--- src/rtl/mix_io_pkg.sv ---
// Shared constants for the MIX character I/O units: MIX code points,
// ASCII bytes used by the output path and the line-terminator selection.
package mix_io_pkg;

   // MIX character codes with special meaning on output
   localparam int BLANK   = 0;
   localparam int LF_CODE = 10;
   localparam int CR_CODE = 20;
   localparam int BEL_CODE = 21;
   localparam int NUM_CODES = 56;

   // ASCII bytes produced by the output path
   localparam logic [6:0] ASCII_CR    = 7'd13;
   localparam logic [6:0] ASCII_LF    = 7'd10;
   localparam logic [6:0] ASCII_BEL   = 7'd7;
   localparam logic [6:0] ASCII_SPACE = 7'd32;
   localparam logic [6:0] ASCII_BAD   = 7'd63;

   // Line terminator appended after the last word of a block
   typedef enum logic [1:0] {
      EOL_CRLF = 2'd0,
      EOL_LF   = 2'd1,
      EOL_NONE = 2'd2
   } eol_mode_t;

endpackage

--- src/rtl/mix_to_ascii.sv ---
// Combinational MIX character code to 7-bit ASCII table. Codes outside the
// 56-entry character set come back as '?' with valid low.
module mix_to_ascii
   import mix_io_pkg::*;
#(
   parameter int CHAR_W = 6
) (
   input  logic [CHAR_W-1:0] code,
   output logic [6:0]        ascii,
   output logic              valid
);

   // Table lookup; letters and digits are contiguous runs, punctuation is listed
   always_comb begin
      int c;
      c     = int'(code);
      valid = (c < NUM_CODES);
      ascii = ASCII_BAD;
      if (c == BLANK)                ascii = ASCII_SPACE;
      else if (c >= 1 && c <= 9)     ascii = 7'(c + 64);   // A..I
      else if (c == LF_CODE)         ascii = ASCII_LF;
      else if (c >= 11 && c <= 19)   ascii = 7'(c + 63);   // J..R
      else if (c == CR_CODE)         ascii = ASCII_CR;
      else if (c == BEL_CODE)        ascii = ASCII_BEL;
      else if (c >= 22 && c <= 29)   ascii = 7'(c + 61);   // S..Z
      else if (c >= 30 && c <= 39)   ascii = 7'(c + 18);   // 0..9
      else begin
         case (c)
            40: ascii = 7'h2E;  // .
            41: ascii = 7'h2C;  // ,
            42: ascii = 7'h28;  // (
            43: ascii = 7'h29;  // )
            44: ascii = 7'h2B;  // +
            45: ascii = 7'h2D;  // -
            46: ascii = 7'h2A;  // *
            47: ascii = 7'h2F;  // /
            48: ascii = 7'h3D;  // =
            49: ascii = 7'h24;  // $
            50: ascii = 7'h3C;  // <
            51: ascii = 7'h3E;  // >
            52: ascii = 7'h40;  // @
            53: ascii = 7'h3B;  // ;
            54: ascii = 7'h3A;  // :
            55: ascii = 7'h27;  // '
            default: ascii = ASCII_BAD;
         endcase
      end
   end

endmodule

--- src/rtl/uart_tx.sv ---
// 8N1 UART transmitter. ready is high while idle; a load while ready starts
// a frame. The line idles high and returns high immediately on reset.
module UartTX #(
   parameter int CLKS_PER_BIT = 16
) (
   input  logic       clk,
   input  logic       reset,
   input  logic       load,
   input  logic [7:0] data,
   output logic       ready,
   output logic       tx
);

   localparam int DIV_W = (CLKS_PER_BIT > 1) ? $clog2(CLKS_PER_BIT) : 1;

   logic             active_reg;
   logic [9:0]       shift_reg;
   logic [3:0]       bit_reg;
   logic [DIV_W-1:0] div_reg;

   // Frame shifter: start bit, 8 data bits LSB first, stop bit
   always_ff @(posedge clk) begin
      if (reset) begin
         active_reg <= 1'b0;
         shift_reg  <= '1;
         bit_reg    <= '0;
         div_reg    <= '0;
      end else if (!active_reg) begin
         if (load) begin
            active_reg <= 1'b1;
            shift_reg  <= {1'b1, data, 1'b0};
            bit_reg    <= '0;
            div_reg    <= '0;
         end
      end else if (div_reg == DIV_W'(CLKS_PER_BIT - 1)) begin
         div_reg   <= '0;
         shift_reg <= {1'b1, shift_reg[9:1]};
         if (bit_reg == 4'd9) active_reg <= 1'b0;
         else                 bit_reg    <= bit_reg + 4'd1;
      end else begin
         div_reg <= div_reg + DIV_W'(1);
      end
   end

   assign ready = !active_reg;
   assign tx    = active_reg ? shift_reg[0] : 1'b1;

endmodule

--- src/rtl/mix_char_out.sv ---
// MIX character-output unit: fetches a block of words from CPU memory on an
// OUT command, translates each MIX character to ASCII and sends it over the
// UART, then appends the line terminator. One further OUT may be queued.
module mix_char_out
   import mix_io_pkg::*;
#(
   parameter int ADDR_W       = 12,
   parameter int WORDS        = 14,
   parameter int CHARS        = 5,
   parameter int CHAR_W       = 6,
   parameter int EOL_MODE     = 0,
   parameter int TRIM         = 0,
   parameter int CLKS_PER_BIT = 16
) (
   input  logic                     clk,
   input  logic                     reset,
   input  logic                     start,
   input  logic [ADDR_W-1:0]        addressin,
   output logic [ADDR_W-1:0]        addressout,
   output logic                     request,
   input  logic                     load,
   input  logic [CHARS*CHAR_W-1:0]  in,
   output logic                     stop,
   output logic                     busy,
   output logic                     bad_char,
   output logic                     tx
);

   localparam int        WORD_W = CHARS * CHAR_W;
   localparam int        CW     = (CHARS > 1) ? $clog2(CHARS) : 1;
   localparam int        WW     = (WORDS > 1) ? $clog2(WORDS) : 1;
   localparam int        BLK_W  = $clog2(WORDS * CHARS + 1);
   localparam eol_mode_t EOL    = eol_mode_t'(EOL_MODE);

   logic              busy_reg, request_reg, stop_reg, bad_reg;
   logic              run_reg, eol_reg, eol_idx_reg;
   logic              pend_valid_reg;
   logic [ADDR_W-1:0] addr_reg, pend_addr_reg;
   logic [WORD_W-1:0] word_reg;
   logic [CW-1:0]     char_cnt_reg;
   logic [WW-1:0]     word_cnt_reg;
   logic [BLK_W-1:0]  blank_cnt_reg;

   logic              uart_ready, uart_load;
   logic [7:0]        uart_data;
   logic              char_adv, blank_inc, blank_dec, eol_adv;
   logic              last_char, last_word, block_end;
   logic [CHAR_W-1:0] slot [CHARS];
   logic [CHAR_W-1:0] cur_code;
   logic [6:0]        char_ascii;
   logic              char_valid;

   // Character slot 0 is the most significant character of the word
   for (genvar gi = 0; gi < CHARS; gi++) begin : g_slot
      assign slot[gi] = word_reg[(CHARS - gi) * CHAR_W - 1 -: CHAR_W];
   end

   assign cur_code = slot[char_cnt_reg];

   mix_to_ascii #(.CHAR_W(CHAR_W)) u_xlat (
      .code  (cur_code),
      .ascii (char_ascii),
      .valid (char_valid)
   );

   UartTX #(.CLKS_PER_BIT(CLKS_PER_BIT)) u_uart (
      .clk   (clk),
      .reset (reset),
      .load  (uart_load),
      .data  (uart_data),
      .ready (uart_ready),
      .tx    (tx)
   );

   // Decide what, if anything, goes to the UART this cycle
   always_comb begin
      uart_load = 1'b0;
      uart_data = 8'h00;
      char_adv  = 1'b0;
      blank_inc = 1'b0;
      blank_dec = 1'b0;
      eol_adv   = 1'b0;
      if (busy_reg && run_reg) begin
         if (TRIM != 0 && cur_code == CHAR_W'(BLANK)) begin
            // blanks are only counted; they are emitted if a non-blank follows
            char_adv  = 1'b1;
            blank_inc = 1'b1;
         end else if (uart_ready) begin
            uart_load = 1'b1;
            if (TRIM != 0 && blank_cnt_reg != '0) begin
               uart_data = {1'b0, ASCII_SPACE};
               blank_dec = 1'b1;
            end else begin
               uart_data = {1'b0, char_ascii};
               char_adv  = 1'b1;
            end
         end
      end else if (busy_reg && eol_reg && uart_ready) begin
         uart_load = 1'b1;
         eol_adv   = 1'b1;
         uart_data = (EOL == EOL_CRLF && !eol_idx_reg) ? {1'b0, ASCII_CR}
                                                       : {1'b0, ASCII_LF};
      end
   end

   assign last_char = char_adv && (char_cnt_reg == CW'(CHARS - 1));
   assign last_word = (word_cnt_reg == WW'(WORDS - 1));
   assign block_end = (last_char && last_word && EOL == EOL_NONE) ||
                      (eol_adv && (EOL != EOL_CRLF || eol_idx_reg));

   // Block sequencing: start, word fetch, char/terminator progress, chaining
   always_ff @(posedge clk) begin
      if (reset) begin
         busy_reg       <= 1'b0;
         request_reg    <= 1'b0;
         stop_reg       <= 1'b0;
         bad_reg        <= 1'b0;
         run_reg        <= 1'b0;
         eol_reg        <= 1'b0;
         eol_idx_reg    <= 1'b0;
         pend_valid_reg <= 1'b0;
         addr_reg       <= '0;
         pend_addr_reg  <= '0;
         word_reg       <= '0;
         char_cnt_reg   <= '0;
         word_cnt_reg   <= '0;
         blank_cnt_reg  <= '0;
      end else begin
         stop_reg <= 1'b0;
         if (!busy_reg) begin
            if (start) begin
               busy_reg       <= 1'b1;
               stop_reg       <= 1'b1;
               request_reg    <= 1'b1;
               addr_reg       <= addressin;
               bad_reg        <= 1'b0;
               run_reg        <= 1'b0;
               eol_reg        <= 1'b0;
               eol_idx_reg    <= 1'b0;
               pend_valid_reg <= 1'b0;
               char_cnt_reg   <= '0;
               word_cnt_reg   <= '0;
               blank_cnt_reg  <= '0;
            end
         end else begin
            if (request_reg && load) begin
               word_reg    <= in;
               request_reg <= 1'b0;
               run_reg     <= 1'b1;
            end
            if (blank_inc) blank_cnt_reg <= blank_cnt_reg + BLK_W'(1);
            if (blank_dec) blank_cnt_reg <= blank_cnt_reg - BLK_W'(1);
            if (char_adv && !char_valid) bad_reg <= 1'b1;
            if (char_adv) begin
               if (last_char) begin
                  char_cnt_reg <= '0;
                  run_reg      <= 1'b0;
                  if (last_word) begin
                     if (EOL != EOL_NONE) eol_reg <= 1'b1;
                  end else begin
                     word_cnt_reg <= word_cnt_reg + WW'(1);
                     request_reg  <= 1'b1;
                     addr_reg     <= addr_reg + ADDR_W'(1);
                  end
               end else begin
                  char_cnt_reg <= char_cnt_reg + CW'(1);
               end
            end
            if (eol_adv) eol_idx_reg <= 1'b1;
            if (block_end) begin
               run_reg       <= 1'b0;
               eol_reg       <= 1'b0;
               eol_idx_reg   <= 1'b0;
               char_cnt_reg  <= '0;
               word_cnt_reg  <= '0;
               blank_cnt_reg <= '0;
               if (pend_valid_reg) begin
                  addr_reg       <= pend_addr_reg;
                  pend_valid_reg <= 1'b0;
                  request_reg    <= 1'b1;
                  stop_reg       <= 1'b1;
               end else if (start) begin
                  // a start landing on the last cycle becomes the next block
                  addr_reg    <= addressin;
                  request_reg <= 1'b1;
                  stop_reg    <= 1'b1;
               end else begin
                  busy_reg <= 1'b0;
               end
            end else if (start && !pend_valid_reg) begin
               pend_valid_reg <= 1'b1;
               pend_addr_reg  <= addressin;
            end
         end
      end
   end

   assign addressout = addr_reg;
   assign request    = request_reg;
   assign stop       = stop_reg;
   assign busy       = busy_reg;
   assign bad_char   = bad_reg;

endmodule

--- config.mk ---
export PLATFORM = ihp-sg13g2
export DESIGN_NAME = mix_char_out
export DESIGN_NICKNAME = d
export VERILOG_FILES = /design/src/rtl/mix_io_pkg.sv /design/src/rtl/mix_to_ascii.sv /design/src/rtl/uart_tx.sv /design/src/rtl/mix_char_out.sv
export SDC_FILE = /design/constraint.sdc
export NUM_CORES = 1
export LEC_CHECK = 0
export BUFFER_PORTS_ARGS = -buffer_cell sg13g2_buf_4
export CELL_PAD_IN_SITES_DETAIL_PLACEMENT = 1
export CELL_PAD_IN_SITES_GLOBAL_PLACEMENT = 1
export CORE_ASPECT_RATIO = 0.8
export CORE_MARGIN = 17
export CORE_UTILIZATION = 43
export CTS_CLUSTER_SIZE = 5
export DETAILED_ROUTE_END_ITERATION = 10
export HOLD_SLACK_MARGIN = 0.06
export PLACE_DENSITY = 0.83
export SETUP_SLACK_MARGIN = 0.4
export SLEW_MARGIN = 20
export SYNTH_ARGS = -nofsm -noshare
export SYNTH_HDL_FRONTEND = slang
export SYNTH_HIERARCHICAL = 1
export SYNTH_SLANG_ARGS = --single-unit
--- constraint.sdc ---
create_clock -name clk -period 1.6 [get_ports clk]
set_input_delay 0.48 -clock clk [delete_from_list [all_inputs] [get_ports clk]]
set_output_delay 0.48 -clock clk [all_outputs]
set_load 0.01 [all_outputs]
==> metrics, run 1 <==
Routed Metal2 length roughly 18000 um; worst slack after detailed placement -0.1953 ns; antenna violations before repair 0; Well Taps 0; fraction of the mapped netlist area in compound gates 17.34%; number of standard cells after synthesis about 710; Fin. Hold Viols 0; source of the worst hold timing path eol_idx_reg$_SDFFE_PP0P_; number of global-route vias before repair roughly 6300; all-layer global routing usage between 10 and 15%; status finished with violations; count of state elements after synthesis just under 90; number of placement rows 36; critical path arrival 2.06 ns; Power per Cell Area between 400 and 500 nW/um^2; clock slew at reported path FFs 0.03 ns; setup TNS -1.790 ns; Final Cycle Share 117.8%; Slew @ Worst Pin ~0.3 ns; origin of the worst setup path char_cnt_reg[1]$_SDFFE_PP0P_; total overflow reported by the global router 0; setup repair after global routing missed its margin true; number of top-level pins between 60 and 70; endpoint kind of the worst setup timing path flip-flop; DR vias around 6600; maximum vdd ir drop ~7.6 mV; peak fanout along the critical path 7; reg-to-reg critical path startpoint char_cnt_reg[1]$_SDFFE_PP0P_; Clock Latency Late Sink around 0.3 ns; estimated wirelength of the detail-placed design roughly 19000 um; count of placed standard cells in the final layout, fillers left out around 1000; proportion of netlist area held by the largest area contributor 40.37%; failing checks fanout limit, setup timing; required arrival time at the worst endpoint around 1.8 ns; Die Area 36430 sq um; total inserted antenna cells 0; design area 14320 sq um; clock buffer count from CTS 17; XOR/XNOR Fraction of Synth Area less than 1%; Tightest Hold Check Type reg -> reg; yosys synthesis warning count 5; cell area after technology mapping between 10000 and 15000 sq um; routability congestion estimate from global placement 0.4852; cell types occupying the most area after synthesis dfrbpq_1 (40%), nand2_1 (8.8%), a21oi_1 (8.6%), o21ai_1 (5.2%), buf_8 (4.0%); largest clock skew in the final design ~0.0065 ns; portion of the post-synthesis area used by sequential elements between 40% and 50%; number of flip-flops in the largest register 30; leading cell type in the layout, fill and taps excluded buf_1; distinct cell type count of the synthesized netlist 40; average instance area after synthesis around 15 sq um; post-synthesis simple-gate area fraction a little over a quarter; amount of wire on Metal4 after detailed routing approximately 3300 um; worst-case clock buffer depth 2; Vias per Instance between 6 and 7; final max-slew violation count 0; setup violation total in the final timing report 13; CTS tree done; Die Y-Extent approximately 170 um; Max-Cap Viols 0; H-tree depth 4; proportion of synthesized area in mux cells roughly 4.7%; largest net degree at the start of global routing 17; commonest cells after routing, fill and taps aside buf_1 (122), nand2_1 (109), tiehi (87); starting utilization of the core area about 44%; synthesis-to-finish area growth 35.66%; post-placement cell area about 12000 sq um; Leakage Power between 500 and 600 nW; remaining number of nets flagged by the antenna check after routing 0; Worst slew margin between 80% and 90%; placed insts a little over 900; fraction of final layout cells sized beyond drive strength 1 25.93%; worst setup path category reg -> reg; Detailed Routing Iterations Pass 1 7; main combinational cell family by area after synthesis simple AND/OR/NAND/NOR gates; number of hold buffers added after cts 0; largest area contributor in the synthesized netlist dfrbpq_1; Net count, final around 1100; clock sinks 87; critical path startpoint category flip-flop; Primary FF master, synth dfrbpq_1; Worst Hold Margin roughly 0.28 ns; total detailed-routing wirelength between 30000 and 40000 um; Die Span X roughly 210 um; average wire per cell in the routed design 33.25 um; shortest clock period the worst path allows after layout approximately 1.9 ns; IO Port Bufs 62; Remaining DRCs 0; wire length of the first global-routing pass 45970 um; length of routed Metal3 wiring around 13000 um; DRT iter0 DRCs about 600; pins over their fanout limit 1; master cell of the clock root buffer buf_8; floorplan core area around 24000 sq um; Achievable Freq about 530 MHz; post-route worst setup slack -0.2842 ns
-- where the power goes --
group | internal [mW] | switching (mW) | total (mW)
clock network | 1.56 | 0.799 | 2.36
registers | 3.00 | 0.0524 | 3.05
logic | 0.270 | 0.308 | 0.578
-- cells by family after synthesis --
family                 count (synthesis)
AND/OR/NAND/NOR                      313
AO/OA/AOI/OAI                        190
buffers and inverters                 88
flip-flops                            87
multiplexers                          21
XOR/XNOR                               6
other                                  3
-- per-layer routing --
metal,track usage [%],part of all wire [%],up-vias
Metal4,1.352,9.8,11
Metal2,29.20,52,3158
Metal1,-,-,3021
Metal3,15.17,38,393
Metal5,0,0.25,-
-- critical path: stages, from the launching register on --
cell and delay (ns):
dfrbpq_2 0.26, buf_2 0.13, mux4_1 0.15, inv_1 0.05
o21ai_1 0.13, buf_2 0.16, buf_2 0.10, nor2b_2 0.13
buf_2 0.11, a21oi_2 0.06, nand3b_1 0.05, o21ai_1 0.06
a21o_1 0.12, mux2_1 0.12, nor2_2 0.05, o21ai_1 0.07
-- cells in the mapped netlist (3+ instances only) --
cell and count:
buf_8 18, nor3_1 7, nor4_1 6, nand3_1 24
mux2_1 15, a22oi_1 11, o21ai_1 61, and2_1 9
nand2b_1 27, nand2_2 3, inv_1 28, nor3_2 4
a21o_1 6, nand2b_2 3, nand3b_1 5, buf_16 5
nor2b_1 19, nand4_1 10, buf_1 28, and3_1 6
nor2_2 8, nand2_1 128, xnor2_1 4, mux4_1 6
a21oi_1 100, dfrbpq_1 87, nor2b_2 5, nor2_1 28
or4_1 3, or2_1 12, buf_2 8, a221oi_1 11
-- worst paths after layout --
path	endpoint	cells past startpoint	slack (ns)
setup / recovery	u_uart/shift_reg[2]$_SDFFE_PP1P_	15	-0.28
hold / removal	eol_idx_reg$_SDFFE_PP0P_	1	0.28
setup reg to reg	u_uart/shift_reg[2]$_SDFFE_PP1P_	15	-0.28
hold reg to reg	eol_idx_reg$_SDFFE_PP0P_	1	0.28
-- layout make-up --
class                           count  area (sq um)
Fill cell                        1627          9453
Multi-Input combinational cell    530          5501
Sequential cell                    87          4287
Timing Repair Buffer              252          2885
Clock buffer                       23         792.9
Tie cell                           88         638.7
Inverter                           29         168.7
Clock inverter                      9         48.99
-- repair_timing --
| action | CTS | global route |
|---|---|---|
| endpoints found under the setup margin | 73 | 77 |
| pin swaps | 37 | 42 |
| setup buffers | 46 | 34 |
| gates resized for setup | 64 | 75 |
-- metrics by stage --
step,util [%],total power [mW]
after floorplan,-,3.325
final,60.24,5.982
after global routing,60.24,6.149
after CTS,57.76,5.866
after detailed placement,51.05,3.495
after global placement,51.05,3.472
Power figures use the tool's default switching activity.
==> inputs of run 2 (changes only) <==
--- a/config.mk
+++ b/config.mk
@@ -5,19 +5,18 @@
 export SDC_FILE = /design/constraint.sdc
 export NUM_CORES = 1
 export LEC_CHECK = 0
-export BUFFER_PORTS_ARGS = -buffer_cell sg13g2_buf_4
+export BUFFER_PORTS_ARGS = -buffer_cell sg13g2_buf_2
 export CELL_PAD_IN_SITES_DETAIL_PLACEMENT = 1
 export CELL_PAD_IN_SITES_GLOBAL_PLACEMENT = 1
 export CORE_ASPECT_RATIO = 0.8
 export CORE_MARGIN = 17
-export CORE_UTILIZATION = 43
+export CORE_UTILIZATION = 42
 export CTS_CLUSTER_SIZE = 5
 export DETAILED_ROUTE_END_ITERATION = 10
-export HOLD_SLACK_MARGIN = 0.06
+export HOLD_SLACK_MARGIN = 0.05
 export PLACE_DENSITY = 0.83
 export SETUP_SLACK_MARGIN = 0.4
 export SLEW_MARGIN = 20
 export SYNTH_ARGS = -nofsm -noshare
 export SYNTH_HDL_FRONTEND = slang
-export SYNTH_HIERARCHICAL = 1
 export SYNTH_SLANG_ARGS = --single-unit
==> run 2 against run 1 <==
The flow still finishes with violations (fanout limit, setup timing). Core utilization shrank 1.1 points. Non-clock buffer count shrank 1. Final area fell by 1.6%. Sequential power is essentially flat. Critical path depth shrank 4. Clock power is essentially flat. Synthesized area down 1.7%. Largest power group unchanged. Routed wire length grew 5.9%.
==> metrics, run 2 <==
Metal3 track demand over resource in global routing 15.38% (+0.20 points); number of flip-flops in the largest register 30 (unchanged); proportion of netlist area held by the largest area contributor 41.07% (+0.70 points); total detailed-routing wirelength 35840 um (+5.9%); post-route worst setup slack -0.1995 ns (+0.08464 ns); Slew @ Worst Pin 0.3778 ns (+0.08261 ns); worst setup path category reg -> reg; Vias per Instance 6.865 (+6.2%); Leakage Power 577.6 nW (+0.74%); clock buffer count from CTS 17 (unchanged); endpoint kind of the worst setup timing path flip-flop; remaining number of nets flagged by the antenna check after routing 0 (unchanged); Fin. Hold Viols 0 (unchanged); average instance area after synthesis 14.12 sq um (-5.3%); global-route Metal2 utilization 28.25% (-0.95 points); leading cell type in the layout, fill and taps excluded buf_1; DR vias 7092 (+7.7%); setup TNS -1.252 ns (+0.5372 ns); Max-Cap Viols 0 (unchanged); Net count, final 1066 (+1.4%); floorplan core area 23840 sq um (+0.27%); setup violation total in the final timing report 13 (unchanged); Power per Cell Area 425.8 nW/um^2 (+2.0%); all-layer global routing usage 10.73% (-0.23 points); DRT iter0 DRCs 813 (+39%); Die Area 36620 sq um (+0.53%); Die Span X 209.8 um (+0.27%); largest clock skew in the final design 0.009642 ns (+0.003137 ns); maximum vdd ir drop 9.108 mV (+21%); shortest clock period the worst path allows after layout 1.800 ns (-0.08464 ns); number of global-route vias before repair 6478 (+2.5%); fraction of final layout cells sized beyond drive strength 1 25.27% (-0.67 points); Achievable Freq 555.7 MHz (+4.7%); peak fanout along the critical path 8 (+1); synthesis-to-finish area growth 35.84%; wire length of the first global-routing pass 45400 um (-1.2%); CTS tree done; failing checks fanout limit, setup timing; pins over their fanout limit 1 (unchanged); estimated wirelength of the detail-placed design 20040 um (+2.9%); Primary FF master, synth dfrbpq_1; critical path arrival 1.97 ns (-0.09 ns); distinct cell type count of the synthesized netlist 38 (-5.0%); cell area after technology mapping 10380 sq um (-1.7%); Detailed Routing Iterations Pass 1 5 (-2); Clock Latency Late Sink 0.31 ns (about the same); layer with the highest usage Metal2; Final Cycle Share 112.5% (-5.3 points); clock slew at reported path FFs 0.03 ns (about the same); Worst Reg2Reg Path Length in Cells 11 (-4); worst-case clock buffer depth 2 (unchanged); Remaining DRCs 0 (unchanged); largest area contributor in the synthesized netlist dfrbpq_1; Metal4 Use GR 0.9498% (-0.40 points); most instantiated library cell after synthesis nand2_1; master cell of the clock root buffer buf_8; number of placement rows 36 (unchanged); commonest cells after routing, fill and taps aside buf_1 (118), nand2_1 (117), buf_2 (100); setup repair after global routing missed its margin true; routability congestion estimate from global placement 0.4907 (+1.1%); most numerous cell types in the synthesized netlist nand2_1 (148), a21oi_1 (94), dfrbpq_1 (87); total overflow reported by the global router 0 (unchanged); cell types occupying the most area after synthesis dfrbpq_1 (41%), nand2_1 (10%), a21oi_1 (8.2%), o21ai_1 (4.5%), a221oi_1 (3.8%); count of state elements after synthesis 87 (unchanged); number of fill cells 1669 (+2.6%); number of cells on the worst hold path 2 (+1); worst slack after detailed placement -0.08881 ns (+0.1065 ns); critical path startpoint category flip-flop; total inserted antenna cells 0 (unchanged); Well Taps 0 (unchanged); Tightest Hold Check Type reg -> reg; final max-slew violation count 0 (unchanged); portion of the post-synthesis area used by sequential elements 41.07% (+0.70 points); starting utilization of the core area 43.53% (-0.88 points); largest net degree at the start of global routing 17 (unchanged); status finished with violations; number of standard cells after synthesis 735 (+3.8%); yosys synthesis warning count 1 (-4); number of top-level pins 63 (unchanged); Worst slew margin 84.93% (-3.3 points); H-tree depth 4 (unchanged); Die Y-Extent 174.6 um (+0.26%); IO Port Bufs 62 (unchanged); antenna violations before repair 0 (unchanged); required arrival time at the worst endpoint 1.77 ns (about the same); number of hold buffers added after cts 0 (unchanged); average wire per cell in the routed design 34.69 um (+4.3%); clock sinks 87 (unchanged)
[run 2: cell count changes after synthesis, sizes merged, moves of 6 or more]
cell,delta
inv,-8
nand2b,-20
o21ai,-9
a21o,+9
a21oi,-6
a221oi,+16
a22oi,+8
nand2,+19
nor3,+13
xor2,+6
buf,+12
nor2b,-10
[run 2: cell families after synthesis]
family                    after synthesis  share of synthesized area (%)
and+or+nand+nor                       318                          25.89
AOI/OAI and AO/OA                     208                          20.50
buffers and inverters                  92                          7.798
DFF                                    87                          41.07
xor gates and xnor gates               17                          2.378
muxes                                  12                          2.290
other                                   1                        0.06993
[run 2: cell type report]
cell class / instances / area [sq um] / area share, %
clock buffers: 23 / 792.9 / 5.624
clock inverters: 9 / 48.99 / 0.3475
inverters: 21 / 128.8 / 0.9138
multi-input cells: 555 / 5670 / 40.22
flip-flops and latches: 87 / 4277 / 30.33
tie cells: 87 / 631.4 / 4.479
repair buffers: 251 / 2549 / 18.08
[run 2: what timing repair did]
action,CTS,global route
gates cloned,0,0
gates resized for setup,63,105
pin swaps,54,58
setup buffers,55,43
endpoints found under the setup margin,47,83
endpoints found under the hold margin,0,0
[run 2: report_power, final]
group | total (mW) | switching (mW) | internal [mW]
clock | 2.38 | 0.818 | 1.56
sequential | 3.04 | 0.0487 | 2.99
combinational | 0.585 | 0.348 | 0.237
total | 6.00 | 1.21 | 4.79
[run 2: path summary, 6_finish.rpt]
check / startpoint / to / slack, ns
worst max-delay path: char_cnt_reg[0]$_SDFFE_PP0P_ / u_uart.shift_reg[4]$_SDFFE_PP1P_ / -0.20
worst min-delay path: pend_addr_reg[11]$_SDFFE_PP0P_ / pend_addr_reg[11]$_SDFFE_PP0P_ / 0.30
worst max register to register: char_cnt_reg[0]$_SDFFE_PP0P_ / u_uart.shift_reg[4]$_SDFFE_PP1P_ / -0.20
worst min register to register: pend_addr_reg[11]$_SDFFE_PP0P_ / pend_addr_reg[11]$_SDFFE_PP0P_ / 0.30
[run 2: critical path, stage by stage, from the launching register on]
cell and delay, ns:
dfrbpq_2 0.21, buf_8 0.10, mux2_1 0.17, a22oi_1 0.20, buf_2 0.16, buf_2 0.10, a221oi_1 0.07, buf_2 0.12
buf_2 0.10, o21ai_1 0.15, a21o_1 0.14, a21o_1 0.13
[run 2: layer usage]
metal   wire length (um)  vias to the layer above
Metal1                 -                     3115
Metal2             17700                     3441
Metal3             13880                      534
Metal4              4262                        2
Metal5                 0                        -
[run 2: metrics by stage]
stage                     instances  area (sq um)  util, %  power (mW)  hold slack (ns)
after floorplan                 821         11150        -       3.341           0.2755
after global placement          903         11620    48.72       3.465           0.2855
after detailed placement        903         11620    48.72       3.484           0.2923
after CTS                       990         13240    55.53       5.854           0.3044
after global routing           1033         14100    59.13       6.165           0.3118
final                          1033         14100    59.13       6.003           0.3014
